[src/rtl/secded_stream_codec.sv]
// SECDED (extended Hamming) stream encoder/decoder, per-beat mode; SECDED_ERR_CNT_EN builds error counters.
// Latency: 2 cycles from input acceptance to out_valid, 1 beat/cycle throughput.
// Backpressure: out_ready low freezes stage 2; in_ready drops only when both stages hold beats.
module secded_stream_codec #(
    parameter int DATA_WIDTH = 32,
    parameter int CNT_WIDTH  = 16,
    localparam int PAR_W = $clog2(DATA_WIDTH + $clog2(DATA_WIDTH) + 1),
    localparam int CW_W  = DATA_WIDTH + PAR_W + 1,
    localparam int POS_W = $clog2(CW_W)
) (
    input  logic                 clk,
    input  logic                 rst_n,
    input  logic                 in_valid,
    output logic                 in_ready,
    input  logic                 in_mode,
    input  logic [CW_W-1:0]      in_word,
    output logic                 out_valid,
    input  logic                 out_ready,
    output logic [CW_W-1:0]      out_word,
    output logic                 out_mode,
    output logic                 out_single_err,
    output logic                 out_double_err,
    output logic [POS_W-1:0]     out_err_pos,
    input  logic                 clr_cnt,
    output logic [CNT_WIDTH-1:0] corr_cnt,
    output logic [CNT_WIDTH-1:0] uncorr_cnt
);

    // Index i maps to Hamming position i+1; non-power-of-two positions carry data LSB first.
    function automatic logic [CW_W-1:0] f_encode(input logic [DATA_WIDTH-1:0] d);
        logic [CW_W-1:0]  cw;
        logic [PAR_W-1:0] syn;
        int               j;
        cw  = '0;
        syn = '0;
        j   = 0;
        for (int i = 0; i < CW_W - 1; i++) begin
            if (((i + 1) & i) != 0) begin
                cw[i] = d[j];
                if (d[j]) syn ^= PAR_W'(i + 1);
                j++;
            end
        end
        for (int k = 0; k < PAR_W; k++) cw[(1 << k) - 1] = syn[k];
        cw[CW_W-1] = ^cw[CW_W-2:0];
        return cw;
    endfunction

    function automatic logic [PAR_W-1:0] f_syndrome(input logic [CW_W-1:0] cw);
        logic [PAR_W-1:0] syn;
        syn = '0;
        for (int i = 0; i < CW_W - 1; i++) begin
            if (cw[i]) syn ^= PAR_W'(i + 1);
        end
        return syn;
    endfunction

    function automatic logic [DATA_WIDTH-1:0] f_extract(input logic [CW_W-1:0] cw);
        logic [DATA_WIDTH-1:0] d;
        int                    j;
        d = '0;
        j = 0;
        for (int i = 0; i < CW_W - 1; i++) begin
            if (((i + 1) & i) != 0) begin
                d[j] = cw[i];
                j++;
            end
        end
        return d;
    endfunction

    logic                  r_s1_vld;
    logic                  r_s1_mode;
    logic [CW_W-1:0]       r_s1_word;
    logic [PAR_W-1:0]      r_s1_syn;
    logic                  r_s1_par;

    logic                  r_out_vld;
    logic                  r_out_mode;
    logic [CW_W-1:0]       r_out_word;
    logic                  r_out_single;
    logic                  r_out_double;
    logic [POS_W-1:0]      r_out_pos;

    logic                  w_s2_load;
    logic [CW_W-1:0]       w_cw;
    logic [CW_W-1:0]       w_res;
    logic                  w_single;
    logic                  w_double;
    logic [POS_W-1:0]      w_pos;

    assign w_s2_load = !r_out_vld || out_ready;
    assign in_ready  = !r_s1_vld || w_s2_load;

    always_ff @(posedge clk or negedge rst_n) begin
        if (!rst_n) begin
            r_s1_vld  <= 1'b0;
            r_s1_mode <= 1'b0;
            r_s1_word <= '0;
            r_s1_syn  <= '0;
            r_s1_par  <= 1'b0;
        end else if (in_ready) begin
            r_s1_vld <= in_valid;
            if (in_valid) begin
                r_s1_mode <= in_mode;
                r_s1_word <= in_word;
                r_s1_syn  <= f_syndrome(in_word);
                r_s1_par  <= ^in_word;
            end
        end
    end

    always_comb begin
        w_cw     = r_s1_word;
        w_res    = '0;
        w_single = 1'b0;
        w_double = 1'b0;
        w_pos    = '0;
        if (!r_s1_mode) begin
            w_res = f_encode(r_s1_word[DATA_WIDTH-1:0]);
        end else begin
            if (r_s1_syn == '0) begin
                if (r_s1_par) begin
                    w_single = 1'b1;
                    w_pos    = POS_W'(CW_W - 1);
                end
            end else if (r_s1_par && (int'(r_s1_syn) <= CW_W - 1)) begin
                w_single = 1'b1;
                w_pos    = POS_W'(int'(r_s1_syn) - 1);
                for (int i = 0; i < CW_W - 1; i++) begin
                    if (int'(r_s1_syn) == i + 1) w_cw[i] = ~w_cw[i];
                end
            end else begin
                w_double = 1'b1;
            end
            w_res = {{(CW_W-DATA_WIDTH){1'b0}}, f_extract(w_cw)};
        end
    end

    always_ff @(posedge clk or negedge rst_n) begin
        if (!rst_n) begin
            r_out_vld    <= 1'b0;
            r_out_mode   <= 1'b0;
            r_out_word   <= '0;
            r_out_single <= 1'b0;
            r_out_double <= 1'b0;
            r_out_pos    <= '0;
        end else if (w_s2_load) begin
            r_out_vld <= r_s1_vld;
            if (r_s1_vld) begin
                r_out_mode   <= r_s1_mode;
                r_out_word   <= w_res;
                r_out_single <= w_single;
                r_out_double <= w_double;
                r_out_pos    <= w_pos;
            end
        end
    end

    assign out_valid      = r_out_vld;
    assign out_mode       = r_out_mode;
    assign out_word       = r_out_word;
    assign out_single_err = r_out_single;
    assign out_double_err = r_out_double;
    assign out_err_pos    = r_out_pos;

`ifdef SECDED_ERR_CNT_EN
    logic [CNT_WIDTH-1:0] r_corr_cnt;
    logic [CNT_WIDTH-1:0] r_uncorr_cnt;
    logic                 w_fire;

    assign w_fire = r_out_vld && out_ready && r_out_mode;

    always_ff @(posedge clk or negedge rst_n) begin
        if (!rst_n) begin
            r_corr_cnt   <= '0;
            r_uncorr_cnt <= '0;
        end else if (clr_cnt) begin
            r_corr_cnt   <= '0;
            r_uncorr_cnt <= '0;
        end else if (w_fire) begin
            if (r_out_single && !(&r_corr_cnt))   r_corr_cnt   <= r_corr_cnt + 1'b1;
            if (r_out_double && !(&r_uncorr_cnt)) r_uncorr_cnt <= r_uncorr_cnt + 1'b1;
        end
    end

    assign corr_cnt   = r_corr_cnt;
    assign uncorr_cnt = r_uncorr_cnt;
`else
    logic w_unused_clr;
    assign w_unused_clr = clr_cnt;
    assign corr_cnt     = '0;
    assign uncorr_cnt   = '0;
`endif

endmodule

[config.mk]
export PLATFORM = ihp-sg13g2
export DESIGN_NAME = secded_stream_codec
export DESIGN_NICKNAME = d
export VERILOG_FILES = /design/src/rtl/secded_stream_codec.sv
export SDC_FILE = /design/constraint.sdc
export NUM_CORES = 1
export LEC_CHECK = 0
export BUFFER_PORTS_ARGS = -buffer_cell sg13g2_buf_2
export CAP_MARGIN = 15
export CELL_PAD_IN_SITES_DETAIL_PLACEMENT = 0
export CELL_PAD_IN_SITES_GLOBAL_PLACEMENT = 2
export CORE_MARGIN = 24
export CORE_UTILIZATION = 41
export CTS_BUF_LIST = sg13g2_buf_4
export CTS_CLUSTER_DIAMETER = 200
export DETAILED_ROUTE_END_ITERATION = 7
export PLACE_DENSITY = 0.95
export SLEW_MARGIN = 20
export SYNTH_ARGS = -nofsm -noshare
export SYNTH_HDL_FRONTEND = slang
export SYNTH_SLANG_ARGS = --single-unit
[constraint.sdc]
create_clock -name clk -period 4.1 [get_ports clk]
set_input_delay 0.205 -clock clk [delete_from_list [all_inputs] [get_ports clk]]
set_output_delay 0.205 -clock clk [all_outputs]
set_load 0.02 [all_outputs]
==> results.md, run 1 <==
Critical path:
- The setup check on the worst reg-to-reg path leaves a slack of 2.48 ns.
- The worst endpoint data arrival time is 1.79 ns.
- The critical path class is flop to flop.
- The most critical setup path has its startpoint at r_s1_word[25].
- The nature of the critical path endpoint is a flop.
- The startpoint of the worst-slack reg-to-reg timing path is r_s1_word[25].
- The required time reported for the critical path endpoint is 4.27 ns.
- The worst register-to-register path ends at out_word[38].
- STA classifies the critical path startpoint as a flop.
- In this run the worst path has a maximum fanout of 5.
- The worst-case reg-to-reg path depth is 8.

Final layout:
- Leaving out fill and tap cells, the most frequent cells in the layout are 149 x sg13g2_xnor2_1, 96 x sg13g2_dfrbpq_1, 93 x sg13g2_buf_2.
- For this run, the share of the core covered by cells in the final layout is 45.7%.
- The repair_antennas step left the layout with diodes totalling 0.
- The signed area change from the synthesized netlist to the final layout is 8.86%.
- The number of non-filler instances in the completed layout is 753.
- The final layout net count is 800.
- The most frequent standard cell in the layout excluding fill and tap cells is sg13g2_xnor2_1.
- The ratio of cells with drive above 1 in the final layout is 14.9%.

Status:
- The checks that failed: max-fanout violations.
- The flow ran to the end, but the final reports show violations.

Job:
- The tool flagged a number of max-cap violations equal to 0.

Synthesis:
- The netlist uses 27 different library cells.
- After synthesis, flip-flops and latches occupy 43.5% of the total area.
- The gate count of the mapped netlist is 651.
- The flip-flop cell with the highest count after synthesis is sg13g2_dfrbpq_1.
- The number of storage elements in the synthesis netlist is 96.
- The post-synthesis area per instance is 16.6 um^2.
- For this run, the number of Yosys warnings is 1.
- The mapped cell area is 10800 um^2.

CTS:
- TritonCTS built the clock tree.
- The clock tree synthesis step divided the H-tree into 4 levels.
- The post-cts repair resize count is 0.
- After clock tree synthesis, the flow added hold-fix buffers numbering 0.
- The later pin in the worst-skew pair is clocked with a latency of 0.30 ns.
- The number of buffers created by CTS is 17.
- The post-CTS setup buffer count is 0.
- Clock-pin slew was measured on the worst setup and hold paths at 0.06 ns.
- No sink is reached through more buffers than the 2 on the longest clock path.
- For this design, the sink count on the clock tree is 96.
- Clock tree synthesis selected as its root buffer the cell sg13g2_buf_4.

Timing:
- The number of max-fanout violations in the final report is 1.
- The total negative slack is 0 ns.
- At the pin with the least slew margin, the transition time is 0.232 ns.
- The clock tree skew after final layout is 0.0132 ns.
- The number of pins exceeding their max-slew limit in the final report is 0.
- The final setup violation count is 0.
- Static timing analysis puts the maximum clock frequency at 616 MHz.
- The number of hold violations in the final report was 0.
- Setup repair after global routing left no endpoint under its margin.
- The final worst-path cycle share is 39.6%.
- The routed design could run at a clock period as short as 1.62 ns.
- In this run the tightest slew margin relative to its limit is 90.7%.

Die:
- The floorplan step defined a die boundary enclosing 44300 um^2.
- The number of I/O pins is 127.
- The initial core utilization is 42.0%.
- The design received a total of 0 well taps at floorplan.
- In this run the standard cell core region covers 25800 um^2.
- In this run the horizontal extent of the chip is 210 um.
- The die outline height is 210 um.
- Row generation in the floorplan step produced 42 rows.

Hold path:
- The number of cells traversed by the worst hold path is 2.
- In this run the worst hold path is classified as input pin to flop.
- The startpoint identified for the worst hold timing path is in_valid.
- The destination of the worst hold path is r_s1_vld.

Detailed routing:
- For this run, design rule violations remaining after detail routing come to 0.
- For this block, the initial DRC count from the detailed router was 195.
- For this block, the via count after detailed routing is 4366.
- Dividing the detail-routed via count by the number of cells gives 5.80.
- The total routed wirelength is 23.2 mm.
- The first detailed-routing pass ran for 4 iterations.
- The detail route stage leaves a number of antenna-violating nets equal to 0.
- Dividing the detail-routed wire length by the instance count gives 30.7 um.

Power:
- The net switching component of the power is 990 uW.
- The peak supply drop is 3220 uV.
- The fraction of power consumed by the clock network is 10.8%.
- In this run switching power makes up 30.7% of total power.
- Sequential cells burn 52.6% of the power.
- The total internal power is 2.24 mW.
- The combinational share of power is 36.6%.
- The overall power after layout is 3.23 mW.
- The power density normalized to cell area is 274 nW/um^2.
- The standby leakage power is 926 nW.

Global route:
- The initial antenna violation count came to 0.
- The number of global-route vias before repair is 4687.
- The residual overflow from global routing is 0.
- The maximum number of pins on one net before global-route repair is 17.
- The total routing usage reported by global routing is 7.05%.
- The first global-routing pass estimated 34.7 mm of wire.

Placed design:
- The post-placement cell count is 736.
- Routability-driven placement finished with a final weighted congestion of 0.530.
- The HPWL after detailed placement is 19.6 mm.
- During placement, the flow inserted port buffers numbering 93.
## state kept, by name (all words and copies together) (netlist names)
register        cells
out_mode            1
r_s1_mode           1
r_s1_par            1
out_word           39
out_single_err      1
out_valid           1
r_s1_syn            6
r_s1_vld            1
r_s1_word          38
out_err_pos         6
out_double_err      1
## critical path: stages, from the launching register on
cell             delay [ns]
sg13g2_dfrbpq_1        0.30
sg13g2_xor2_1          0.22
sg13g2_xnor2_1         0.14
sg13g2_xnor2_1         0.16
sg13g2_xnor2_1         0.23
sg13g2_xnor2_1         0.15
sg13g2_xnor2_1         0.10
sg13g2_xnor2_1         0.11
sg13g2_o21ai_1         0.09
## kinds of logic after synthesis
kind of cell              after synthesis  share of synthesized area (%)
AOI/OAI and AO/OA                      87                           7.47
xor gates and xnor gates              171                           23.0
buffers and inverters                  98                           7.12
DFF                                    96                           43.5
muxes                                  45                           7.57
other                                   1                         0.0671
and+or+nand+nor                       153                           11.3
## synth_stat cells, types with 2 or more instances
master | number | area, um^2
sg13g2_a21oi_1 | 10 | 90.7
sg13g2_a22oi_1 | 6 | 65.1
sg13g2_xnor2_1 | 149 | 2160
sg13g2_buf_4 | 5 | 72.6
sg13g2_dfrbpq_1 | 96 | 4700
sg13g2_or2_1 | 2 | 18.1
sg13g2_nand2b_1 | 12 | 109
sg13g2_nor2_1 | 27 | 196
sg13g2_nor2b_1 | 6 | 54.4
sg13g2_xor2_1 | 22 | 319
sg13g2_o21ai_1 | 69 | 626
sg13g2_or3_1 | 2 | 25.4
sg13g2_buf_1 | 71 | 515
sg13g2_mux2_1 | 44 | 798
sg13g2_inv_1 | 9 | 49.0
sg13g2_a21o_1 | 2 | 25.4
sg13g2_nand3_1 | 6 | 54.4
sg13g2_buf_2 | 12 | 109
sg13g2_nor3_1 | 10 | 90.7
sg13g2_nor4_1 | 6 | 65.3
sg13g2_nand2_1 | 79 | 573
## power by group through the flow
| stage | Combinational [mW] | Sequential, mW | Clock, mW |
|---|---|---|---|
| final | 1.18 | 1.70 | 0.349 |
| after detailed placement | 1.19 | 1.72 | 0 |
| after global routing | 1.31 | 1.72 | 0.389 |
| after CTS | 1.19 | 1.70 | 0.356 |
| after global placement | 1.17 | 1.71 | 0 |
| after floorplan | 0.869 | 1.70 | 0 |
## routing by layer
| layer | routed length, um | share of wire (%) | track usage [%] |
|---|---|---|---|
| Metal2 | 11200 | 49 | 16.0 |
| Metal3 | 11400 | 49 | 12.5 |
| Metal4 | 473 | 2.0 | 0.0982 |
| Metal5 | 22 | 0.095 | 0 |
## final cells by class
type | count | area, um^2
inverter | 9 | 49.0
fill | 1570 | 14000
clock buffer | 17 | 247
multi-input combinational | 456 | 5330
sequential | 96 | 4700
tie | 32 | 232
timing repair buffer | 143 | 1210
## stage by stage
step	area [um^2]	worst slack, ns	hold WS [ns]
after floorplan	11000	2.77	0.284
after global placement	11500	2.43	0.274
after detailed placement	11500	2.43	0.278
after CTS	11800	2.47	0.0464
after global routing	11800	2.38	0.0220
final	11800	2.48	0.0687
## how the worst max path moves through the flow
stage | endpoint | depth (start not counted)
final | out_word[38] | 8
after global routing | out_word[38] | 8
after CTS | r_s1_syn[4] | 7
after detailed placement | r_s1_syn[4] | 8
after global placement | r_s1_syn[5] | 8
after floorplan | out_word[38] | 9
Note: power is estimated with default switching activity, not from simulation.
==> inputs of run 2 (changes only) <==
--- a/config.mk
+++ b/config.mk
@@ -10,11 +10,11 @@
 export CELL_PAD_IN_SITES_DETAIL_PLACEMENT = 0
 export CELL_PAD_IN_SITES_GLOBAL_PLACEMENT = 2
 export CORE_MARGIN = 24
-export CORE_UTILIZATION = 41
+export CORE_UTILIZATION = 38
 export CTS_BUF_LIST = sg13g2_buf_4
 export CTS_CLUSTER_DIAMETER = 200
 export DETAILED_ROUTE_END_ITERATION = 7
-export PLACE_DENSITY = 0.95
+export PLACE_DENSITY = 0.91
 export SLEW_MARGIN = 20
 export SYNTH_ARGS = -nofsm -noshare
 export SYNTH_HDL_FRONTEND = slang
==> constraint.sdc (replaced) <==
create_clock -name clk -period 1.59 [get_ports clk]
set_input_delay 0.0795 -clock clk [delete_from_list [all_inputs] [get_ports clk]]
set_output_delay 0.0795 -clock clk [all_outputs]
set_load 0.02 [all_outputs]
==> results.md, run 2 (synthesis results as in run 1) <==
Status:
- The run finished, with violations left.
- The checks that failed: max-fanout violations.

Die:
- The area inside the core boundary was 27400 um^2 (+6.3%).
- The inserted tap cell count is 0 (unchanged).
- The number of core rows is 43 (+2.4%).
- The area of the die is 47000 um^2 (+6.1%).
- The die span in x came to 217 um (+3.0%).
- The initial core utilization is 39.5% (-2.5 points).
- The die outline height is 217 um (+3.0%).
- The number of I/O pins is 127 (unchanged).

Timing:
- The minimum clock period after layout came to 1.43 ns (-0.192 ns).
- The upper clock frequency limit is 698 MHz (+13%).
- The total negative slack is 0 ns (unchanged).
- The worst path setup slack after routing came to 0.158 ns (-2.32 ns).
- The number of hold violations in the final report is 0 (unchanged).
- The worst slew margin relative to its limit is 86.4% (-4.3 points).
- The number of pins exceeding their max-slew limit in the final report is 0 (unchanged).
- The final worst-path cycle share is 90.1% (+50 points).
- The clock tree skew after final layout is 0.00591 ns (-0.00724 ns).
- The number of max-fanout violations in the final report is 1 (unchanged).
- Setup repair after global routing left no endpoint under its margin.
- The measured slew at the worst slew-check pin was 0.340 ns (+0.108 ns).
- The hold slack is 0.0291 ns (-0.0396 ns).
- The final setup violation count is 0 (unchanged).

Critical path:
- The cell occurring most often along the worst timing path is sg13g2_xnor2_1.
- The family of cells with the greatest summed delay on the critical path is XOR/XNOR gates.
- The worst setup path is launched from a flop.
- The nature of the critical path endpoint is a flop.
- The worst endpoint data arrival time came to 1.61 ns (-0.18 ns).
- The delay of the slowest critical-path stage is 0.27 ns (-0.03 ns).
- Among all stages on the critical path, the largest delay is contributed by sg13g2_dfrbpq_1.
- Tracing the worst setup path back leads to its startpoint at r_s1_word[13].
- The maximum fanout along the worst path is 5 (unchanged).
- The required time reported for the critical path endpoint is 1.76 ns (-2.51 ns).
- The buffering stage count on the worst path with inverters included came to 0 (unchanged).
- In this run the critical register-to-register path is launched from r_s1_word[13].
- Walking the worst path, the cells encountered are xnor2_1, xnor2_1, xnor2_1, xnor2_1, xnor2_1, xnor2_1, xnor2_1, o21ai_1.
- The critical path class is flop to flop.

Power:
- The fraction of power consumed by the clock network is 10.6% (-0.2 points).
- The combinational share of power is 39.3% (+2.7 points).
- The net switching component of the power is 2.65 mW (+170%).
- The standby leakage power is 982 nW (+6.1%).
- The net switching fraction of the power is 31.1% (+0.44 points).
- The portion of total power attributed to sequential cells is 50.1% (-2.5 points).
- The peak supply drop is 13300 uV (+310%).
- The power density normalized to cell area is 672 nW/um^2 (+150%).
- The overall power after layout came to 8.51 mW (+160%).
- The total internal power is 5.86 mW (+160%).

Detailed routing:
- The count of antenna-violating nets left after detailed routing came to 0 (unchanged).
- The residual DRC count is 0 (unchanged).
- The routed length on Metal4 came to 267 um (-44%).
- The total routed wirelength came to 24.8 mm (+7.1%).
- The ratio of routed vias to standard cells was 5.61 (-3.3%).
- The average routed wire per standard cell was 30.1 um (-2.0%).
- The Metal3 wire length came to 12.2 mm (+6.5%).
- The number of DRC markers in iteration 0 is 199 (+2.1%).
- The length of the first detailed-routing pass in iterations is 4 (unchanged).
- The Metal2 routed wirelength after detailed routing was 12.4 mm (+10%).
- The routed via count was 4616 (+5.7%).

CTS:
- The post-CTS setup buffer count is 0 (unchanged).
- The number of clock sinks seen by CTS is 96 (unchanged).
- The post-cts repair resize count came to 0 (unchanged).
- The maximum level of the CTS H-tree was 4 (unchanged).
- The root cell of the clock tree is sg13g2_buf_4.
- TritonCTS built the clock tree.
- The number of buffers created by CTS is 17 (unchanged).
- The clock latency on the worst-skew pair is 0.30 ns (about the same).
- The clock slew at the register clock pins of the worst setup and hold paths is 0.05 ns (about the same).
- The maximum clock path buffer count is 2 (unchanged).

Placed design:
- The placer's final routability congestion estimate is 0.538 (+1.5%).
- The number of port buffers is 93 (unchanged).
- The pre-CTS setup slack came to 0.172 ns (-2.26 ns).
- The detailed placement HPWL is 21.1 mm (+7.6%).
- The total placed instance area is 11800 um^2 (+2.3%).

Final layout:
- The final layout net count came to 870 (+8.8%).
- The signed area change from the synthesized netlist to the final layout is 17.2%.
- Leaving out fill and tap cells, the most frequent cell in the layout is sg13g2_xnor2_1.
- The number of flip-flops under the largest register name is 39 (unchanged).
- The ratio of cells with drive above 1 in the final layout is 14.2% (-0.66 points).
- The number of antenna repair diodes is 0 (unchanged).
- The top cell types in the final layout, fill and taps aside, are 149 x sg13g2_xnor2_1, 96 x sg13g2_buf_2, 96 x sg13g2_dfrbpq_1.
- The final standard cell area without fillers was 12700 um^2 (+7.6%).
- The filler cell count is 1670 (+6.4%).

Hold path:
- The hold path startpoint is in_word[25].
- The type of the most critical hold path is input pin to flop.

Global route:
- The residual overflow from global routing is 0 (unchanged).
- The maximum number of pins on one net before global-route repair is 17 (unchanged).
- The initial antenna violation count is 0 (unchanged).
- The number of global-route vias before repair is 5020 (+7.1%).
- The wire length of the first global-routing pass came to 37.1 mm (+6.9%).
- The total routing usage reported by global routing is 7.06% (about the same).

Job:
- The number of maximum-capacitance constraint violations is 0 (unchanged).
[run 2: cell types whose count changed in the layout (fill, tap and decap cells not counted), sizes merged]
| cell | delta |
|---|---|
| buf | +31 |
| dlygate4sd3 | +39 |
[run 2: layer usage]
metal | GRT usage (%) | up-vias | part of all wire (%)
Metal5 | 0 | - | 0
Metal4 | 0 | 0 | 1.1
Metal3 | 12.7 | 50 | 49
Metal2 | 15.9 | 2113 | 50
Metal1 | - | 2453 | -
[run 2: path summary, 6_finish.rpt]
path                       depth (start not counted)  slack, ns       endpoint
max                                                8       0.16   out_word[38]
min                                                2       0.03  r_s1_word[25]
max reg2reg                                        8       0.16   out_word[38]
min reg2reg                                        2       0.29   out_word[29]
max in group asynchronous                          4       0.64  r_s1_word[26]
min in group asynchronous                          2       0.41   out_word[23]
[run 2: cell type report]
| type | instances | area (um^2) | share of cell area (%) |
|---|---|---|---|
| clock buffer | 17 | 247 | 1.95 |
| inverter | 9 | 49.0 | 0.387 |
| multi-input combinational | 456 | 5330 | 42.1 |
| tie | 32 | 232 | 1.83 |
| timing repair buffer | 213 | 2110 | 16.6 |
| sequential | 96 | 4700 | 37.1 |
[run 2: what timing repair did]
action	CTS	global route
endpoints found under the hold margin	32	7
hold buffers	32	7
endpoints found under the setup margin	0	0
[run 2: metrics by stage]
stage / instances / util [%]
5_1_grt: 823 / 46.3
3_5_place_dp: 767 / 43.0
2_1_floorplan: 682 / -
4_1_cts: 816 / 45.8
3_3_place_gp: 767 / 43.0
6_report: 823 / 46.3
[run 2: power groups by stage]
stage          clock network [mW]  registers, mW  logic [mW]
2_1_floorplan                   0           4.37        2.24
3_3_place_gp                    0           4.30        3.26
3_5_place_dp                    0           4.32        3.30
4_1_cts                     0.930           4.27        3.36
5_1_grt                      1.02           4.32        3.68
6_report                    0.902           4.27        3.34
==> inputs of run 3 (changes only) <==
--- a/config.mk
+++ b/config.mk
@@ -9,13 +9,14 @@
 export CAP_MARGIN = 15
 export CELL_PAD_IN_SITES_DETAIL_PLACEMENT = 0
 export CELL_PAD_IN_SITES_GLOBAL_PLACEMENT = 2
+export CORE_ASPECT_RATIO = 0.75
 export CORE_MARGIN = 24
 export CORE_UTILIZATION = 38
 export CTS_BUF_LIST = sg13g2_buf_4
 export CTS_CLUSTER_DIAMETER = 200
 export DETAILED_ROUTE_END_ITERATION = 7
 export PLACE_DENSITY = 0.91
-export SLEW_MARGIN = 20
+export SLEW_MARGIN = 0
 export SYNTH_ARGS = -nofsm -noshare
 export SYNTH_HDL_FRONTEND = slang
 export SYNTH_SLANG_ARGS = --single-unit
==> results.md, run 3 (synthesis results as in run 1) <==
Status:
- The run finished, with violations left.
- The checks that failed: max-fanout violations.

Die:
- The number of core rows was 37 (-14%).
- The number of I/O pins is 127 (unchanged).
- The inserted tap cell count is 0 (unchanged).
- The area of the die is 47100 um^2 (+0.36%).
- The die outline height is 194 um (-10%).
- The initial core utilization is 39.8% (+0.28 points).
- The area inside the core boundary is 27200 um^2 (-0.72%).
- The die span in x is 243 um (+12%).

Global route:
- The total routing usage reported by global routing is 7.20% (+0.15 points).
- The wire length of the first global-routing pass is 37.4 mm (+0.89%).
- The number of global-route vias before repair is 4899 (-2.4%).
- The initial antenna violation count is 0 (unchanged).
- The residual overflow from global routing is 0 (unchanged).
- The maximum number of pins on one net before global-route repair is 17 (unchanged).

CTS:
- The number of clock sinks seen by CTS is 96 (unchanged).
- The clock slew at the register clock pins of the worst setup and hold paths is 0.06 ns (about the same).
- The number of buffers created by CTS is 17 (unchanged).
- TritonCTS built the clock tree.
- The root buffer cell chosen for the clock tree is sg13g2_buf_4.
- The maximum level of the CTS H-tree is 4 (unchanged).
- The maximum clock path buffer count was 2 (unchanged).
- The post-cts repair resize count is 0 (unchanged).
- The clock latency on the worst-skew pair is 0.31 ns (about the same).

Power:
- The combinational share of power is 39.3% (about the same).
- The overall power after layout was 8.56 mW (+0.59%).
- The power density normalized to cell area is 671 nW/um^2 (about the same).
- The peak supply drop is 13800 uV (+3.4%).
- The net switching component of the power was 2.69 mW (+1.6%).
- The net switching fraction of the power was 31.4% (+0.31 points).
- The total internal power came to 5.87 mW (+0.14%).
- The standby leakage power came to 978 nW (-0.48%).
- The portion of total power attributed to sequential cells came to 50.1% (about the same).
- The fraction of power consumed by the clock network is 10.6% (about the same).

Final layout:
- The number of non-filler instances in the completed layout was 827 (+0.49%).
- The ratio of cells with drive above 1 in the final layout came to 14.8% (+0.54 points).
- In the layout the commonest cells are 149 x sg13g2_xnor2_1, 97 x sg13g2_buf_2, 96 x sg13g2_dfrbpq_1.
- The final core utilization came to 46.9% (+0.65 points).
- The signed area change from the synthesized netlist to the final layout is 18.0%.
- The most frequent standard cell in the layout excluding fill and tap cells is sg13g2_xnor2_1.
- The number of flip-flops under the largest register name is 39 (unchanged).
- The number of antenna repair diodes is 0 (unchanged).
- The final standard cell area without fillers is 12800 um^2 (+0.69%).
- The filler cell count came to 1601 (-4.1%).
- The final layout net count is 874 (+0.46%).

Timing:
- The worst slew margin relative to its limit was 82.9% (-3.5 points).
- The worst path setup slack after routing was 0.151 ns (-0.00691 ns).
- The measured slew at the worst slew-check pin is 0.429 ns (+0.0883 ns).
- The number of hold violations in the final report came to 0 (unchanged).
- The final worst-path cycle share is 90.5% (+0.43 points).
- The minimum clock period after layout is 1.44 ns (+0.00691 ns).
- The upper clock frequency limit came to 695 MHz (-0.48%).
- The total negative slack was 0 ns (unchanged).
- The final setup violation count is 0 (unchanged).
- The number of pins exceeding their max-slew limit in the final report is 0 (unchanged).
- The number of max-fanout violations in the final report is 1 (unchanged).
- The hold slack came to 0.0261 ns (-0.00301 ns).
- The clock tree skew after final layout is 0.0168 ns (+0.0109 ns).
- Setup repair after global routing left no endpoint under its margin.

Detailed routing:
- The Metal3 wire length came to 13.0 mm (+7.1%).
- The ratio of routed vias to standard cells is 5.58 (-0.59%).
- The average routed wire per standard cell is 31.0 um (+2.8%).
- The Metal2 routed wirelength after detailed routing is 12.2 mm (-1.7%).
- The total routed wirelength is 25.6 mm (+3.3%).
- The routed via count is 4611 (-0.11%).
- The residual DRC count was 0 (unchanged).
- The number of DRC markers in iteration 0 is 198 (-0.50%).
- The count of antenna-violating nets left after detailed routing is 0 (unchanged).
- The length of the first detailed-routing pass in iterations is 4 (unchanged).
- The routed length on Metal4 is 399 um (+49%).

Critical path:
- The required time reported for the critical path endpoint is 1.77 ns (about the same).
- The critical path is of the flop to flop type.
- The nature of the critical path endpoint is a flop.
- Traced cell by cell, the critical path runs through xnor2_1, xnor2_1, xnor2_1, xnor2_1, xnor2_1, xnor2_1, xnor2_1, o21ai_1.
- The worst setup path is launched from a flop.
- The maximum fanout along the worst path is 5 (unchanged).
- The worst endpoint data arrival time is 1.62 ns (about the same).
- The cell occurring most often along the worst timing path is sg13g2_xnor2_1.
- The slowest stage of the critical path belongs to the cell sg13g2_dfrbpq_1.
- The delay of the slowest critical-path stage is 0.28 ns (about the same).

Placed design:
- The number of port buffers came to 93 (unchanged).
- The pre-CTS setup slack is 0.169 ns (-0.00338 ns).
- The total placed instance area is 11900 um^2 (+0.74%).
- The detailed placement HPWL is 21.7 mm (+3.3%).
- The post-placement cell count was 771 (+0.52%).
- The placer's final routability congestion estimate was 0.548 (+1.9%).

Hold path:
- The type of the most critical hold path is input pin to flop.

Job:
- The number of maximum-capacitance constraint violations is 0 (unchanged).
## run 3: changes by cell type in the layout (fill, tap and decap cells not counted), sizes merged
| cell | previous run | this run |
|---|---|---|
| buf | 191 | 195 |
## run 3: critical path: cells and delay by family (launching register included)
kind            cells  cell delay, ns
compound gates      1            0.08
xor+xnor            7            0.97
flops               1            0.28
## run 3: repair_timing
action / in CTS / in global routing
setup endpoints to repair: 0 / 0
hold buffers: 19 / 20
hold endpoints to repair: 19 / 20
setup buffers: 0 / 0
## run 3: path summary, 6_finish.rpt
path | depth (start not counted) | startpoint | slack (ns) | endpoint
setup / recovery | 8 | r_s1_word[13] | 0.15 | out_word[38]
hold / removal | 3 | out_ready | 0.03 | r_s1_vld
setup reg to reg | 8 | r_s1_word[13] | 0.15 | out_word[38]
hold reg to reg | 2 | out_word[11] | 0.29 | out_word[11]
max in group asynchronous | 3 | rst_n | 1.09 | r_s1_syn[5]
min in group asynchronous | 2 | rst_n | 0.11 | out_word[8]
## run 3: metal layers
layer / GRT usage (%) / part of all wire [%]
Metal5: 0 / 0.094
Metal4: 0 / 1.6
Metal3: 13.6 / 51
Metal2: 15.4 / 47
## run 3: area by class of cell
class	count	area, um^2	area share [%]
timing repair buffer	217	2190	17.2
clock buffer	17	247	1.93
sequential	96	4700	36.9
inverter	9	49.0	0.384
multi-input combinational	456	5330	41.8
tie	32	232	1.82
## run 3: power by group through the flow
stage               sequential, mW  combinational, mW  clock, mW
CTS                           4.30               3.35      0.931
detailed placement            4.34               3.32          0
global placement              4.32               3.28          0
floorplan                     4.37               2.24          0
finish                        4.29               3.37      0.909
global route                  4.35               3.70       1.02
